==> config.mk <==
export PLATFORM = asap7
export DESIGN_NAME = wb_write_arbiter
export DESIGN_NICKNAME = d
export VERILOG_FILES = /design/src/rtl/wb_write_arbiter.sv
export SDC_FILE = /design/constraint.sdc
export NUM_CORES = 1
export LEC_CHECK = 0
export BUFFER_PORTS_ARGS = -buffer_cell BUFx2_ASAP7_75t_R
export CAP_MARGIN = 5
export CORE_UTILIZATION = 55
export CORNER = BC
export CTS_CLUSTER_DIAMETER = 50
export DETAILED_ROUTE_END_ITERATION = 16
export PLACE_DENSITY = 0.82
export SLEW_MARGIN = 30
export SYNTH_ARGS = -nofsm -noshare
export SYNTH_HDL_FRONTEND = slang
export SYNTH_SLANG_ARGS = --single-unit
==> constraint.sdc <==
# times in ps, capacitances in fF
create_clock -name clk -period 260 [get_ports clk]
set_input_delay 13 -clock clk [delete_from_list [all_inputs] [get_ports clk]]
set_output_delay 13 -clock clk [all_outputs]
set_load 5 [all_outputs]
==> src/rtl/wb_write_arbiter.sv <==
// Register-file write-port arbiter: write-back has zero-latency priority; multi-cycle results wait in a 2-entry FIFO.
// Optional starvation stall request is enabled by defining WB_ARB_STARVE_EN.
module wb_write_arbiter #(
  parameter int STARVE_LIMIT = 4
) (
  input  logic        clk,
  input  logic        rst_n,
  input  logic        wb_we_i,
  input  logic [4:0]  wb_rd_i,
  input  logic [31:0] wb_data_i,
  input  logic        mc_valid_i,
  input  logic [4:0]  mc_rd_i,
  input  logic [31:0] mc_data_i,
  output logic        mc_ready_o,
  output logic        rf_we_o,
  output logic [4:0]  rf_rd_o,
  output logic [31:0] rf_data_o,
  output logic        stall_req_o,
  output logic [1:0]  pend_cnt_o
);

  logic        valid_reg [2];
  logic [4:0]  rd_reg    [2];
  logic [31:0] data_reg  [2];
  logic [1:0]  cnt_reg;
  logic        rd_ptr_reg;
  logic        wr_ptr_reg;

  logic        wb_req;
  logic        fifo_ne;
  logic        pop;
  logic        accept;
  logic        enq;
  logic [1:0]  slot_wr;
  logic [1:0]  slot_kill;

  assign wb_req     = wb_we_i && (wb_rd_i != 5'd0);
  assign fifo_ne    = (cnt_reg != 2'd0);
  assign mc_ready_o = rst_n && (cnt_reg != 2'd2);
  assign pop        = rst_n && !wb_req && fifo_ne;
  assign accept     = mc_valid_i && mc_ready_o;
  // A same-cycle write-back to the same register makes the older mc result dead on arrival.
  assign enq        = accept && (mc_rd_i != 5'd0) && !(wb_req && (mc_rd_i == wb_rd_i));
  assign pend_cnt_o = cnt_reg;

  genvar gi;
  generate
    for (gi = 0; gi < 2; gi++) begin : g_slot
      assign slot_wr[gi]   = enq && (wr_ptr_reg == 1'(gi));
      assign slot_kill[gi] = wb_req && (rd_reg[gi] == wb_rd_i);
    end
  endgenerate

  always_ff @(posedge clk or negedge rst_n) begin
    if (!rst_n) begin
      for (int i = 0; i < 2; i++) begin
        valid_reg[i] <= 1'b0;
        rd_reg[i]    <= 5'd0;
        data_reg[i]  <= 32'd0;
      end
    end else begin
      for (int i = 0; i < 2; i++) begin
        if (slot_wr[i]) begin
          valid_reg[i] <= 1'b1;
          rd_reg[i]    <= mc_rd_i;
          data_reg[i]  <= mc_data_i;
        end else if (slot_kill[i]) begin
          valid_reg[i] <= 1'b0;
        end
      end
    end
  end

  always_ff @(posedge clk or negedge rst_n) begin
    if (!rst_n) begin
      cnt_reg    <= 2'd0;
      rd_ptr_reg <= 1'b0;
      wr_ptr_reg <= 1'b0;
    end else begin
      rd_ptr_reg <= rd_ptr_reg ^ pop;
      wr_ptr_reg <= wr_ptr_reg ^ enq;
      case ({enq, pop})
        2'b10:   cnt_reg <= cnt_reg + 2'd1;
        2'b01:   cnt_reg <= cnt_reg - 2'd1;
        default: cnt_reg <= cnt_reg;
      endcase
    end
  end

  always_comb begin
    rf_we_o   = 1'b0;
    rf_rd_o   = 5'd0;
    rf_data_o = 32'd0;
    if (rst_n && wb_req) begin
      rf_we_o   = 1'b1;
      rf_rd_o   = wb_rd_i;
      rf_data_o = wb_data_i;
    end else if (pop) begin
      // A killed head still drains its slot, just without a write strobe.
      rf_we_o   = valid_reg[rd_ptr_reg];
      rf_rd_o   = rd_reg[rd_ptr_reg];
      rf_data_o = data_reg[rd_ptr_reg];
    end
  end

`ifdef WB_ARB_STARVE_EN
  logic [3:0] starve_reg;
  logic       stall_reg;

  always_ff @(posedge clk or negedge rst_n) begin
    if (!rst_n) begin
      starve_reg <= 4'd0;
      stall_reg  <= 1'b0;
    end else if (pop || !fifo_ne) begin
      starve_reg <= 4'd0;
      if (pop) stall_reg <= 1'b0;
    end else if (starve_reg != 4'(STARVE_LIMIT)) begin
      starve_reg <= starve_reg + 4'd1;
      if (starve_reg + 4'd1 == 4'(STARVE_LIMIT)) stall_reg <= 1'b1;
    end
  end

  assign stall_req_o = stall_reg;
`else
  assign stall_req_o = 1'b0;
`endif

endmodule

# Yosys cells after proc, flatten, opt, wreduce, memory -nomap -nowiden
# Index checks and enable logic that the tools add are counted.
[word_totals] wordCells=63 ramBits=0 latch_bits=0 reg_bits=80 out_inout_bits=42 rom_bits=0 input_bits=78 n_memories=0
[op_classes] n_div=0 bitwise=4 shift=0 add_sub_neg=2 mux=20 n_eq_ne=6 n_mul=0 magnitude_cmp=1 n_reduce_logical=21
[op_table] cell="32-bit two-way mux" n=5
[op_table] cell="5-bit two-way mux" n=5
[op_table] cell="5-bit == test" n=3
[op_table] cell="1-bit logical AND" n=13
[op_table] cell="5-bit nonzero test" n=2
[op_table] cell="1-bit two-way mux" n=9
[op_table] cell="2-bit nonzero test" n=4
[op_table] cell="2-bit case mux with 2 select lines" n=1
[op_table] cell="2-bit by 1-bit adder with 2-bit output (second input constant)" n=1
[op_table] cell="2-bit by 1-bit == test with 1-bit output (second input constant)" n=1
[op_table] cell="2-bit == test (second input constant)" n=1
[op_table] cell="2-bit >= comparator (second input constant)" n=1
[op_table] cell="1-bit zero test" n=2
[op_table] cell="2-bit != test (second input constant)" n=1
[op_table] cell="1-bit NOT with 2-bit output" n=1
[op_table] cell="2-bit by 1-bit subtractor with 2-bit output (second input constant)" n=1
[op_table] cell="1-bit XOR" n=2
[op_table] cell="1-bit NOT" n=1

# Depth between registers and ports, before layout
# Gate-level depths: netlist (run 1).
[logic_depth] depth_word=7 depth_mapped=8

# Least setup slack after synthesis (run 1)
# No wires, ideal clock.
[synth_path] path_type="register to register" from="register cnt_reg[0] (netlist: pend_cnt_o[0])" to="register rd_reg[0] in the netlist's numbering" t_arrival_ps=205.3 synth_period_minus_slack_ps=219.9 path_buffers=3 setup_ps=14.6 setup_slack_ps=40.1 path_stages_with_launch=9 cell_sequence="DFFASRHQNx1 -> INVx1 -> OA211x2 -> OA211x2 -> BUFx6f -> BUFx12f -> BUFx12f -> AOI21x1 -> AO21x2"
[synth_via] elab_chain_cells=6
[synth_lines] element="from (decl)" line_no="25" text="logic [1:0] cnt_reg;"
[synth_lines] element="from (signal assigned)" line_no="83" text="2'b10: cnt_reg <= cnt_reg + 2'd1;"
[synth_lines] element="from (signal assigned)" line_no="84" text="2'b01: cnt_reg <= cnt_reg - 2'd1;"
[synth_lines] element="from (signal assigned)" line_no="85" text="default: cnt_reg <= cnt_reg;"
[synth_lines] element="2-bit != test" line_no="39" text="assign mc_ready_o = rst_n && (cnt_reg != 2'd2);"
[synth_lines] element="1-bit logical AND" line_no="39"
[synth_lines] element="1-bit logical AND" line_no="41" text="assign accept = mc_valid_i && mc_ready_o;"
[synth_lines] element="1-bit logical AND (2 in series)" line_no="43" text="assign enq = accept && (mc_rd_i != 5'd0) && !(wb_req && (mc_rd_i == wb_rd_i));"
[synth_lines] element="1-bit logical AND" line_no="49" text="assign slot_wr[gi] = enq && (wr_ptr_reg == 1'(gi));"
[synth_lines] element="to (signal, indexed assignment)" line_no="65" text="rd_reg[i] <= mc_rd_i;"
[synth_lines] element="to (decl)" line_no="23" text="logic [4:0] rd_reg [2];"
# No other way between the ends.
# A chain may end at the register's enable or synchronous reset.

# Worst setup path in the final report (run 1)
[layout_path] from="register cnt_reg[0] (netlist: pend_cnt_o[0])" to="output port rf_data_o[17]"
[layout_via] elab_chain_cells=4
[layout_lines] element="2-bit nonzero test" line_no="38" text="assign fifo_ne = (cnt_reg != 2'd0);"
[layout_lines] element="1-bit logical AND" line_no="40" text="assign pop = rst_n && !wb_req && fifo_ne;"
[layout_lines] element="32-bit two-way mux" line_no="98" text="end else if (pop) begin"
[layout_lines] element="32-bit two-way mux" line_no="94" text="if (rst_n && wb_req) begin"
[layout_lines] element="to (decl)" line_no="17" text="output logic [31:0] rf_data_o,"
# No other way between the ends.

==> results, run 1 <==
- In this run the static leakage power is 42.68 nW.
- The CTS sink count is 80.
- The count of buffers inserted at the top-level ports is 118.
- The register with the most flip-flops in the layout has 64 of them.
- The worst-case headroom to the max-slew limit is 61.00%.
- Yosys instantiated no cell more often than AO21x1_ASAP7_75t_R.
- The number of H-tree levels is 3.
- The clock period could shrink to 251.0 ps.
- The average wire per standard cell is 1.872 µm.
- For this run, design rule violations remaining after detail routing come to 0.
- The count of maximum capacitance violations is 0.
- Between clock sinks in the finished design, the worst skew comes to 2.996 ps.
- The kind of end point of the critical path is a primary output.
- The first global-routing pass estimated 2419 µm of wire.
- The first detailed-routing pass took 4 iterations.
- DFFASRHQNx1_ASAP7_75t_R takes more of the synthesized area than any other cell.
- The maximum operating frequency is 3.984 GHz.
- The max-slew violation count is 0.
- The floorplan step set the die height to 13.05 µm.
- The instance count of the mapped netlist is 472.
- Clock latency on the worst-skew pair, taken at its later pin, is 47 ps.
- Summing over every cut layer, the via total after detailed routing is 5,504.
- The worst register-to-register path has a setup slack of 34 ps.
- Setup violations remaining at the end of the flow were counted as 0.
- Data arrives at the worst endpoint at 238 ps.
- The utilization after layout is 73.16%.
- Traced cell by cell, the critical path runs through INVx1 > OA21x2 > AND2x6 > OA211x2 > AO21x1 > BUFx2.
- The fraction of power consumed by combinational cells is 49.5%.
- The floorplan row count is 40.
- After detailed routing, the total wire length is 1533 µm.
- For this run, the total global-route usage over all layers was measured as 11.08%.
- The highest fanout seen on the critical path is 34.
- The setup TNS is 0 ps.
- The flow ran to the end, and the final reports show no timing, DRC or antenna violations.
- In this run switching power makes up 38.81% of total power.
- Cells with a size suffix above 1 make up 40.73% of the layout.
- Wire segments on M3 add up to 791 µm in the final route.
- The register clock-pin slew on the reported worst setup and hold paths is 19 ps.
- At the worst endpoint, the required time is 247 ps.
- In this run the count of I/O pins placed on the die edge is 120.
- The share of synthesized flip-flops with an asynchronous set or reset is 100.0%.
- The number of buffers and inverters on the critical path is 2.
- The areal power density over the cells is 29,650 nW/µm².
- Setup repair after global routing left no endpoint under its margin.
- The net switching component of the power is 1.002 mW.
- The total global routing overflow is 0.
- Once detail routing completed, the nets flagged for antenna violations numbered 0.
- Yosys attributes the largest share of cell area to DFFASRHQNx1_ASAP7_75t_R 45%, AO21x1_ASAP7_75t_R 14%, AOI21x1_ASAP7_75t_R 6.4%.
- TritonCTS built the clock tree.
- The warning count from the yosys run is 1.
- The die width is 13.05 µm.
- The highest-delay cell along the critical path is DFFASRHQNx1_ASAP7_75t_R.
- A synthesized cell averages 0.1423 µm².
- The length of routed M4 wiring is 195 µm.
- STA classifies the critical path startpoint as a flip-flop.
- The commonest register cell after synthesis is DFFASRHQNx1_ASAP7_75t_R.
- The peak per-stage delay on the critical path is 46 ps.
- The number of DRC violations after detailed-routing iteration 0 is 159.
- The internal portion of the total power is 1.579 mW.
- After the last flow step, the layout net total stands at 813.
- From synthesis to final layout, the design area changed by 29.61%.
- The detailed placement HPWL is 1014 µm.
- In the routed layout, each cell is associated on average with a via count of 6.720.
- In this run, the clock network consumes 13.4% of the power.
- The overall die area is 170.3 µm².
- The total count of hold-check failures in the final report was 0.
- The area share of the largest cell type after synthesis is 45.16%.
- The sequential fraction of the synthesis area is 45.16%.
- The post-synthesis cell type count is 30.
- The power consumption is 2.581 mW.
- The worst hold path belongs to the class primary input to flip-flop.
- The via count of the first global-routing pass is 5,228.
- The area of the mapped netlist is 67.16 µm².
- For this configuration, the core starts out at a cell density of 56.45%.
- The final cycle utilization of the critical path is 96.55%.
- The family of cells with the greatest summed delay on the critical path is compound AO/OA/AOI/OAI gates.
- The largest voltage drop on the vdd net is 0.01305 V.
- For the pin with the worst max-slew slack, the measured transition is 124.8 ps.
- The cell at the root of the clock tree is BUFx4_ASAP7_75t_R.
- The routed length on M2 is 473 µm.
- The buffer depth of the longest clock path is 2.
- Routability-driven placement finished with a final weighted congestion of 0.5791.
- In this run, flip-flops and latches consume 37.1% of the power.
- The critical path start-end classification is flip-flop to primary output.
- Entering global routing, the biggest net connects 75 pins.
- The core area is 119.0 µm².
- The number of diodes added for antenna fixing is 0.
- By count the netlist is led by 106 x AO21x1_ASAP7_75t_R, 80 x DFFASRHQNx1_ASAP7_75t_R, 43 x INVx1_ASAP7_75t_R.
- The synthesized flop and latch total is 80.
- TritonCTS created 9 clock buffers.
## repair_timing
item	in CTS	in global routing
setup endpoints to repair	31	11
setup buffers	2	0
hold buffers	80	4
pin swaps	0	0
gates resized for setup	1	1
endpoints found under the hold margin	81	4
## power by group through the flow
stage / registers [mW] / clock network [mW] / logic (mW)
2_1_floorplan: 0.960 / 0 / 1.09
3_3_place_gp: 0.972 / 0 / 1.21
3_5_place_dp: 0.978 / 0 / 1.22
4_1_cts: 0.959 / 0.346 / 1.27
5_1_grt: 0.970 / 0.360 / 1.33
6_report: 0.958 / 0.345 / 1.28
## layout by cell type, fill, tap and decap left out, drive strengths merged, types with 6 or more instances in the layout
master / instances
BUF: 228
AO21: 115
DFFASRHQN: 80
TIEHI: 80
INV: 44
AND3: 38
AOI21: 37
NAND2: 35
OA211: 33
XOR2: 10
XNOR2: 9
NOR2: 7
AO32: 6
## worst min-delay path: cells and delay by family
family,cells,cell delay (ps)
AOI/OAI and AO/OA,1,14
buffers and inverters,3,35
## per-layer routing
metal / share of wire (%) / global-route usage (%) / up-vias
M7: 0 / 0 / -
M6: 0 / 0 / 0
M5: 4.8 / 3.885 / 0
M4: 13 / 3.238 / 86
M3: 52 / 23.35 / 442
M2: 31 / 23.82 / 2903
M1: - / - / 2073
## cells by family after synthesis
| family | share of synthesized area [%] |
|---|---|
| DFF | 45.16 |
| AOI/OAI and AO/OA | 29.24 |
| adders and majority gates | 0.1954 |
| and+or+nand+nor | 12.18 |
| other | 0.1303 |
| xor gates and xnor gates | 4.538 |
| buffers and inverters | 8.554 |
## cell type report
cell class | count | area [µm²]
fill | 614 | 31.93
multi-input combinational | 306 | 31.08
sequential | 80 | 30.33
timing repair buffer | 214 | 15.89
tie | 81 | 3.543
tap | 80 | 2.333
clock buffer | 14 | 1.910
inverter | 43 | 1.881
clock inverter | 1 | 0.07290
## worst paths after layout
check	depth (start not counted)	end	from
min reg2reg	2	data_reg[2]$_DFFE_PN0P_	data_reg[2]$_DFFE_PN0P_
max reg2reg	6	rd_reg[1]$_DFFE_PN0P_	pend_cnt_o[1]$_DFFE_PN0P_
min	4	data_reg[36]$_DFFE_PN0P_	mc_data_i[4]
max in group asynchronous	4	data_reg[27]$_DFFE_PN0P_	rst_n
min in group asynchronous	4	rd_reg[5]$_DFFE_PN0P_	rst_n
max	6	rf_data_o[17]	pend_cnt_o[0]$_DFFE_PN0P_
## per-stage QoR
step           area (µm²)  hold slack (ps)  std cells  setup WS [ps]
2_1_floorplan       70.61           -3.904        551          40.10
3_3_place_gp        78.67            19.04        718          24.32
3_5_place_dp        78.67            18.92        718          22.94
4_1_cts             86.72           0.2495        815          10.99
5_1_grt             87.04           0.1932        819          2.756
6_report            87.04            2.130        819          8.976
No activity file was read; power rests on OpenSTA's default activity.
==> run 2, diff against run 1 <==
==> constraint.sdc (replaced) <==
# times in ps, capacitances in fF
create_clock -name clk -period 260 [get_ports clk]
set_input_delay 65 -clock clk [delete_from_list [all_inputs] [get_ports clk]]
set_output_delay 65 -clock clk [all_outputs]
set_load 1 [all_outputs]
==> run 2 against run 1 <==
Effect of this change: the run now ends with setup timing unresolved; register-to-register slack improved by 10 ps; fmax fell by 11%; routed wire length increased by 0.13%; clock skew barely moved; first-iteration DRC count increased by 14%; sequential share of layout area is 0.89 points higher; final cell count shrank 6.7%; design area is 2.5% lower; hold slack gained 28 ps; setup slack got worse by 31 ps; critical endpoint is now rf_data_o[29]; largest cell class unchanged.
==> results, run 2 (synthesis results as in run 1) <==
- Result of the run: finished with violations (was finished, final reports clean).
- The checks that failed: setup timing.
- The placement-stage cell area is 80.77 µm² (was 78.67 µm²).
- The average wire per standard cell is 2.009 µm (was 1.872 µm).
- The largest net degree at the start of global routing is 59 (was 75).
- The proportion of power drawn by the clock network was 14.4% (was 13.4%).
- RSZ-0062 raised after global routing: true (was false).
- The height of the die is 13.05 µm (unchanged).
- The floorplan row count is 40 (unchanged).
- The clock tree from TritonCTS is done (unchanged).
- The CTS sink count is 80 (unchanged).
- The layout overhead on the synthesized area is 26.38% (was 29.61%).
- The total global routing overflow came to 0 (unchanged).
- The number of top-level pins came to 120 (unchanged).
- The category of the worst setup path launch point is a flip-flop (unchanged).
- The kind of end point of the critical path is a primary output (unchanged).
- The overall die area is 170.3 µm² (unchanged).
- The max-slew violation count is 0 (unchanged).
- The critical path start-end classification is flip-flop to primary output (unchanged).
- The relative contribution of sequential cells to total power is 37.4% (was 37.1%).
- The total count of hold-check failures in the final report is 0 (unchanged).
- The final routed wirelength across all metal layers is 1535 µm (was 1533 µm).
- The number of H-tree levels came to 3 (unchanged).
- The cell-internal power is 1.640 mW (was 1.579 mW).
- The overall track demand over capacity in global routing is 10.61% (was 11.08%).
- The fraction of power consumed by combinational cells was 48.2% (was 49.5%).
- The kind of path behind the tightest hold check is primary input to flip-flop (unchanged).
- The number of buffers inserted during clock tree synthesis is 9 (unchanged).
- The hold-fix buffer count after cts is 0 (was 80).
- The setup slack after layout came to -22.13 ps (was 8.976 ps).
- The power consumption is 2.576 mW (was 2.581 mW).
- The M2 routing resource usage after global routing was 23.42% (was 23.82%).
- The final hold slack is 29.64 ps (was 2.130 ps).
- The transition time at the pin with the least slew margin is 143.7 ps (was 124.8 ps).
- The weighted congestion at the end of routability-driven global placement is 0.5734 (was 0.5791).
- The worst setup path endpoint is rf_data_o[29] (was rf_data_o[17]).
- The M3 layer usage reported by global route is 21.68% (was 23.35%).
- The areal power density over the cells is 30,350 nW/µm² (was 29,650 nW/µm²).
- The register clock-pin slew on the reported worst setup and hold paths is 20 ps (was 19 ps).
- The cell at the root of the clock tree is BUFx4_ASAP7_75t_R (unchanged).
- The cell leakage power is 43.32 nW (was 42.68 nW).
- The switching power as a share of total power came to 36.32% (was 38.81%).
- The endpoint of the worst register-to-register path is data_reg[36]$_DFFE_PN0P_ (was rd_reg[1]$_DFFE_PN0P_).
- The total of endpoints with negative setup slack in the final report is 37 (was 0).
- The most common cell after layout, fill and taps aside was AO21x1_ASAP7_75t_R (was BUFx2_ASAP7_75t_R).
- The maximum operating frequency is 3.545 GHz (was 3.984 GHz).
- The required time reported for the critical path endpoint is 195 ps (was 247 ps).
- The number of diodes added for antenna fixing is 0 (unchanged).
- The via density per instance is 7.192 (was 6.720).
- The routed via count came to 5,495 (was 5,504).
- The depth of the worst register-to-register path is 6 (unchanged).
- The highest fanout seen on the critical path is 8 (was 34).
- The startpoint of the worst-slack reg-to-reg timing path is pend_cnt_o[1]$_DFFE_PN0P_ (unchanged).
- The final net count was 757 (was 813).
- The data arrival time of the critical path is 217 ps (was 238 ps).
- The global-route wire length before repair is 2327 µm (was 2419 µm).
- The final setup skew is 3.022 ps (was 2.996 ps).
- The number of DRC violations after detailed-routing iteration 0 was 181 (was 159).
- The count of buffers inserted at the top-level ports came to 118 (unchanged).
- The busiest layer in global routing is M2 (unchanged).
- The M4 layer usage reported by global route is 3.238% (unchanged).
- Most frequent cells in the layout: 106 x AO21x1_ASAP7_75t_R, 83 x BUFx2_ASAP7_75t_R, 80 x DFFASRHQNx1_ASAP7_75t_R, 80 x TIEHIx1_ASAP7_75t_R, 61 x BUFx3_ASAP7_75t_R (was 202 x BUFx2_ASAP7_75t_R, 106 x AO21x1_ASAP7_75t_R, 80 x DFFASRHQNx1_ASAP7_75t_R, 80 x TIEHIx1_ASAP7_75t_R, 43 x INVx1_ASAP7_75t_R).
- The reg-to-reg setup timing slack is 45 ps (was 34 ps).
- The worst-case headroom to the max-slew limit came to 55.09% (was 61.00%).
- The buffer depth of the longest clock path is 2 (unchanged).
- The source-to-sink clock delay at the later pin of the worst-skew pair is 47 ps (about the same).
- The count of maximum capacitance violations came to 0 (unchanged).
- The final antenna-violating net count is 0 (unchanged).
- The number of remaining DRC errors was 0 (unchanged).
- The final critical delay including setup and external delays was 282.1 ps (was 251.0 ps).
- The setup TNS came to -604.8 ps (was 0 ps).
- The initial core utilization was 56.45% (unchanged).
- The post-route cell area is 84.87 µm² (was 87.04 µm²).
- The via count of the first global-routing pass is 5,016 (was 5,228).
- The flip-flop count of the largest register, all copies and words added was 64 (unchanged).
- The largest voltage drop on the vdd net came to 0.01533 V (was 0.01305 V).
- The die width is 13.05 µm (unchanged).
- The final cycle utilization of the critical path is 108.5% (was 96.55%).
- The critical path launch point is pend_cnt_o[1]$_DFFE_PN0P_ (was pend_cnt_o[0]$_DFFE_PN0P_).
- The detailed-router iteration count before antenna repair is 3 (was 4).
- The share of post-route cells with drive strength above 1 is 36.40% (was 40.73%).
- The net switching component of the power is 0.9356 mW (was 1.002 mW).
- The core area is 119.0 µm² (unchanged).
- The detailed placement HPWL is 1044 µm (was 1014 µm).
[run 2: worst min-delay path by stage]
stage                             startpoint                       end  cells after the start
floorplan           valid_reg[0]$_DFFE_PN0P_  valid_reg[0]$_DFFE_PN0P_                      2
CTS                            mc_data_i[18]  data_reg[50]$_DFFE_PN0P_                      2
global placement     data_reg[8]$_DFFE_PN0P_   data_reg[8]$_DFFE_PN0P_                      2
detailed placement  data_reg[29]$_DFFE_PN0P_  data_reg[29]$_DFFE_PN0P_                      2
finish                         mc_data_i[18]  data_reg[50]$_DFFE_PN0P_                      2
global route                    mc_data_i[6]  data_reg[38]$_DFFE_PN0P_                      2
[run 2: layout make-up]
type | count | area (µm²)
Clock buffer | 14 | 2.027
Clock inverter | 2 | 0.1750
Fill cell | 600 | 34.10
Inverter | 43 | 1.910
Multi-Input combinational cell | 310 | 31.68
Sequential cell | 80 | 30.33
Tap cell | 80 | 2.333
Tie cell | 81 | 3.543
Timing Repair Buffer | 154 | 12.87
[run 2: per-layer routing]
metal | up-vias | wire [µm]
M4 | 82 | 236
M2 | 2944 | 466
M3 | 503 | 762
M6 | 0 | 0
M7 | - | 0
M1 | 1966 | -
M5 | 0 | 70
[run 2: metrics by stage]
stage          cells  utilization [%]  setup slack (ps)
3_5_place_dp     738            67.89            -21.66
3_3_place_gp     738            67.89            -19.51
2_1_floorplan    551                -            0.4859
5_1_grt          764            71.34            -27.36
4_1_cts          756            70.42            -17.53
6_report         764            71.34            -22.13
[run 2: power groups by stage]
stage / clock (mW) / sequential (mW) / combinational, mW
detailed placement: 0 / 0.976 / 1.17
floorplan: 0 / 0.960 / 1.00
finish: 0.372 / 0.963 / 1.24
global placement: 0 / 0.970 / 1.15
global route: 0.387 / 0.975 / 1.30
CTS: 0.372 / 0.961 / 1.20
[run 2: worst max-delay path, cell delays in order, from the launching register on]
cell and delay, ps:
DFFASRHQNx1_ASAP7_75t_R 47, INVx2_ASAP7_75t_R 9, OA21x2_ASAP7_75t_R 28, AND2x4_ASAP7_75t_R 24, OA211x2_ASAP7_75t_R 28, AO21x1_ASAP7_75t_R 16, BUFx3_ASAP7_75t_R 13
[run 2: repair_timing]
| action | CTS | global route |
|---|---|---|
| setup endpoints to repair | 38 | 38 |
| setup buffers | 1 | 4 |
| cloned | 1 | 4 |
| resized for setup | 35 | 11 |
| pin swaps | 0 | 5 |
==> run 3, diff against run 2 <==
--- a/config.mk
+++ b/config.mk
@@ -16,3 +16,4 @@
 export SYNTH_ARGS = -nofsm -noshare
 export SYNTH_HDL_FRONTEND = slang
 export SYNTH_SLANG_ARGS = --single-unit
+export TNS_END_PERCENT = 50
==> run 3 against run 2 <==
Effect of this change: the flow still finishes with violations (setup timing); combinational power about the same; die area unchanged; sequential cell count unchanged; via count down 2.2%; first-iteration DRC count up 6.1%; fmax up 0.28%; highest routed layer unchanged.
==> results, run 3 (synthesis results as in run 1) <==
- Result of the run: finished with violations (unchanged).
- Failing checks: setup timing (unchanged).
- The power consumption is 2.550 mW (was 2.576 mW).
- The initial core utilization is 56.45% (unchanged).
- The number of DRC violations after detailed-routing iteration 0 is 192 (was 181).
- The count of buffers inserted at the top-level ports is 118 (unchanged).
- RSZ-0062 raised after global routing: true (unchanged).
- The via count of the first global-routing pass was 5,033 (was 5,016).
- The post-place setup slack is -21.66 ps (unchanged).
- The setup TNS is -624.1 ps (was -604.8 ps).
- The source-to-sink clock delay at the later pin of the worst-skew pair was 48 ps (was 47 ps).
- The critical path start-end classification is primary input to primary output (was flip-flop to primary output).
- The routed length on M3 is 747 µm (was 762 µm).
- The placement-stage cell area is 80.77 µm² (unchanged).
- The kind of path behind the tightest hold check is primary input to flip-flop (unchanged).
- The number of diodes added for antenna fixing was 0 (unchanged).
- The family of cells with the greatest summed delay on the critical path is simple AND/OR/NAND/NOR gates (was compound AO/OA/AOI/OAI gates).
- The areal power density over the cells was 30,260 nW/µm² (was 30,350 nW/µm²).
- The average wire per standard cell was 1.970 µm (was 2.009 µm).
- The via density per instance is 7.071 (was 7.192).
- The data arrival time of the critical path was 216 ps (was 217 ps).
- The clock tree from TritonCTS is done (unchanged).
- The highest fanout seen on the critical path was 8 (unchanged).
- The detailed-router iteration count before antenna repair was 4 (was 3).
- The required time reported for the critical path endpoint is 195 ps (about the same).
- The CTS sink count is 80 (unchanged).
- The register clock-pin slew on the reported worst setup and hold paths is 18 ps (was 20 ps).
- The height of the die is 13.05 µm (unchanged).
- The largest voltage drop on the vdd net came to 0.01533 V (about the same).
- The number of H-tree levels was 3 (unchanged).
- The utilization after layout is 70.82% (was 71.34%).
- The final net count is 753 (was 757).
- The total global routing overflow is 0 (unchanged).
- The kind of end point of the critical path is a primary output (unchanged).
- The category of the worst setup path launch point is a primary input (was flip-flop).
- The transition time at the pin with the least slew margin is 147.2 ps (was 143.7 ps).
- The overall die area came to 170.3 µm² (unchanged).
- The final antenna-violating net count is 0 (unchanged).
- The buffer depth of the longest clock path is 2 (unchanged).
- The final critical delay including setup and external delays is 281.4 ps (was 282.1 ps).
- The detailed placement HPWL is 1044 µm (unchanged).
- The cell at the root of the clock tree is BUFx4_ASAP7_75t_R (unchanged).
- The setup slack after layout was -21.35 ps (was -22.13 ps).
- The die width is 13.05 µm (unchanged).
- The number of buffers inserted during clock tree synthesis was 9 (unchanged).
- The number of top-level pins is 120 (unchanged).
- The maximum operating frequency is 3.554 GHz (was 3.545 GHz).
- The routed via count was 5,374 (was 5,495).
- The global-route wire length before repair came to 2320 µm (was 2327 µm).
- The total count of hold-check failures in the final report is 0 (unchanged).
- The post-route cell area came to 84.26 µm² (was 84.87 µm²).
- The core area is 119.0 µm² (unchanged).
- The max-slew violation count is 0 (unchanged).
- The count of maximum capacitance violations is 0 (unchanged).
- The cell leakage power is 42.68 nW (was 43.32 nW).
- The highest-delay cell along the critical path is OR5x1_ASAP7_75t_R (was DFFASRHQNx1_ASAP7_75t_R).
- The layout overhead on the synthesized area is 25.47% (was 26.38%).
- The reg-to-reg setup timing slack came to 43 ps (was 45 ps).
- The worst-case headroom to the max-slew limit came to 54.01% (was 55.09%).
- The number of remaining DRC errors is 0 (unchanged).
- The floorplan row count is 40 (unchanged).
- The flip-flop count of the largest register, all copies and words added is 64 (unchanged).
- The hold-fix buffer count after cts was 0 (unchanged).
- The most common cell after layout, fill and taps aside is AO21x1_ASAP7_75t_R (unchanged).
- The critical path buffer and inverter count is 2 (unchanged).
- The routed length on M2 was 456 µm (was 466 µm).
- The peak per-stage delay on the critical path is 42 ps (was 47 ps).
- The length of routed M4 wiring is 223 µm (was 236 µm).
- The share of post-route cells with drive strength above 1 is 36.03% (was 36.40%).
- Cells along the critical path: BUFx2 > OR5x1 > NAND2x2 > AND2x4 > OA211x2 > AO21x1 > BUFx3 (was INVx2 > OA21x2 > AND2x4 > OA211x2 > AO21x1 > BUFx3).
- The final cycle utilization of the critical path is 108.2% (was 108.5%).
- Most frequent cells in the layout: 106 x AO21x1_ASAP7_75t_R, 93 x BUFx2_ASAP7_75t_R, 80 x DFFASRHQNx1_ASAP7_75t_R, 80 x TIEHIx1_ASAP7_75t_R, 49 x BUFx3_ASAP7_75t_R (was 106 x AO21x1_ASAP7_75t_R, 83 x BUFx2_ASAP7_75t_R, 80 x DFFASRHQNx1_ASAP7_75t_R, 80 x TIEHIx1_ASAP7_75t_R, 61 x BUFx3_ASAP7_75t_R).
- The total of endpoints with negative setup slack in the final report is 37 (unchanged).
- The largest net degree at the start of global routing is 59 (unchanged).
- The final routed wirelength across all metal layers is 1497 µm (was 1535 µm).
- The overall track demand over capacity in global routing is 10.57% (was 10.61%).
- The weighted congestion at the end of routability-driven global placement is 0.5734 (unchanged).
- The final setup skew is 3.080 ps (was 3.022 ps).
## run 3: cell types whose count changed in the layout (fill, tap and decap cells not counted), sizes merged
| cell | delta |
|---|---|
| BUF | -4 |
## run 3: layer usage
layer,share of wire [%],global-route usage (%)
M5,4.6,3.836
M6,0,0
M3,50,21.59
M2,30,23.30
M7,0,0
M4,15,3.238
## run 3: repair_timing
item / in CTS / in global routing
resized for setup: 22 / 10
pin swaps: 0 / 7
setup buffers: 1 / 1
endpoints found under the setup margin: 38 / 38
cloned: 1 / 3
## run 3: worst paths after layout
check                                                from                  endpoint  depth (start not counted)
min in group asynchronous                           rst_n  data_reg[33]$_DFFE_PN0P_                          3
max in group asynchronous                           rst_n  data_reg[41]$_DFFE_PN0P_                          3
worst max register to register  pend_cnt_o[1]$_DFFE_PN0P_     rd_reg[2]$_DFFE_PN0P_                          6
worst min register to register   data_reg[14]$_DFFE_PN0P_  data_reg[14]$_DFFE_PN0P_                          2
worst max-delay path                           wb_rd_i[2]             rf_data_o[29]                          7
worst min-delay path                        mc_data_i[18]  data_reg[50]$_DFFE_PN0P_                          2
## run 3: where the power goes
| part | total (mW) | internal, mW | leakage, nW | switching (mW) |
|---|---|---|---|---|
| combinational | 1.22 | 0.616 | 31.6 | 0.600 |
| clock | 0.372 | 0.208 | 1.88 | 0.164 |
| sequential | 0.962 | 0.801 | 9.21 | 0.161 |
## run 3: final cells by class
cell class	count	area, µm²
Tie cell	81	3.543
Multi-Input combinational cell	310	31.68
Timing Repair Buffer	150	12.26
Clock inverter	2	0.1750
Tap cell	80	2.333
Inverter	43	1.910
Clock buffer	14	2.027
Sequential cell	80	30.33
Fill cell	598	34.72
## run 3: per-stage QoR
step,std cells,hold slack [ps]
2_1_floorplan,551,46.24
3_5_place_dp,738,47.54
4_1_cts,756,29.23
6_report,760,29.77
5_1_grt,760,27.61
3_3_place_gp,738,47.54
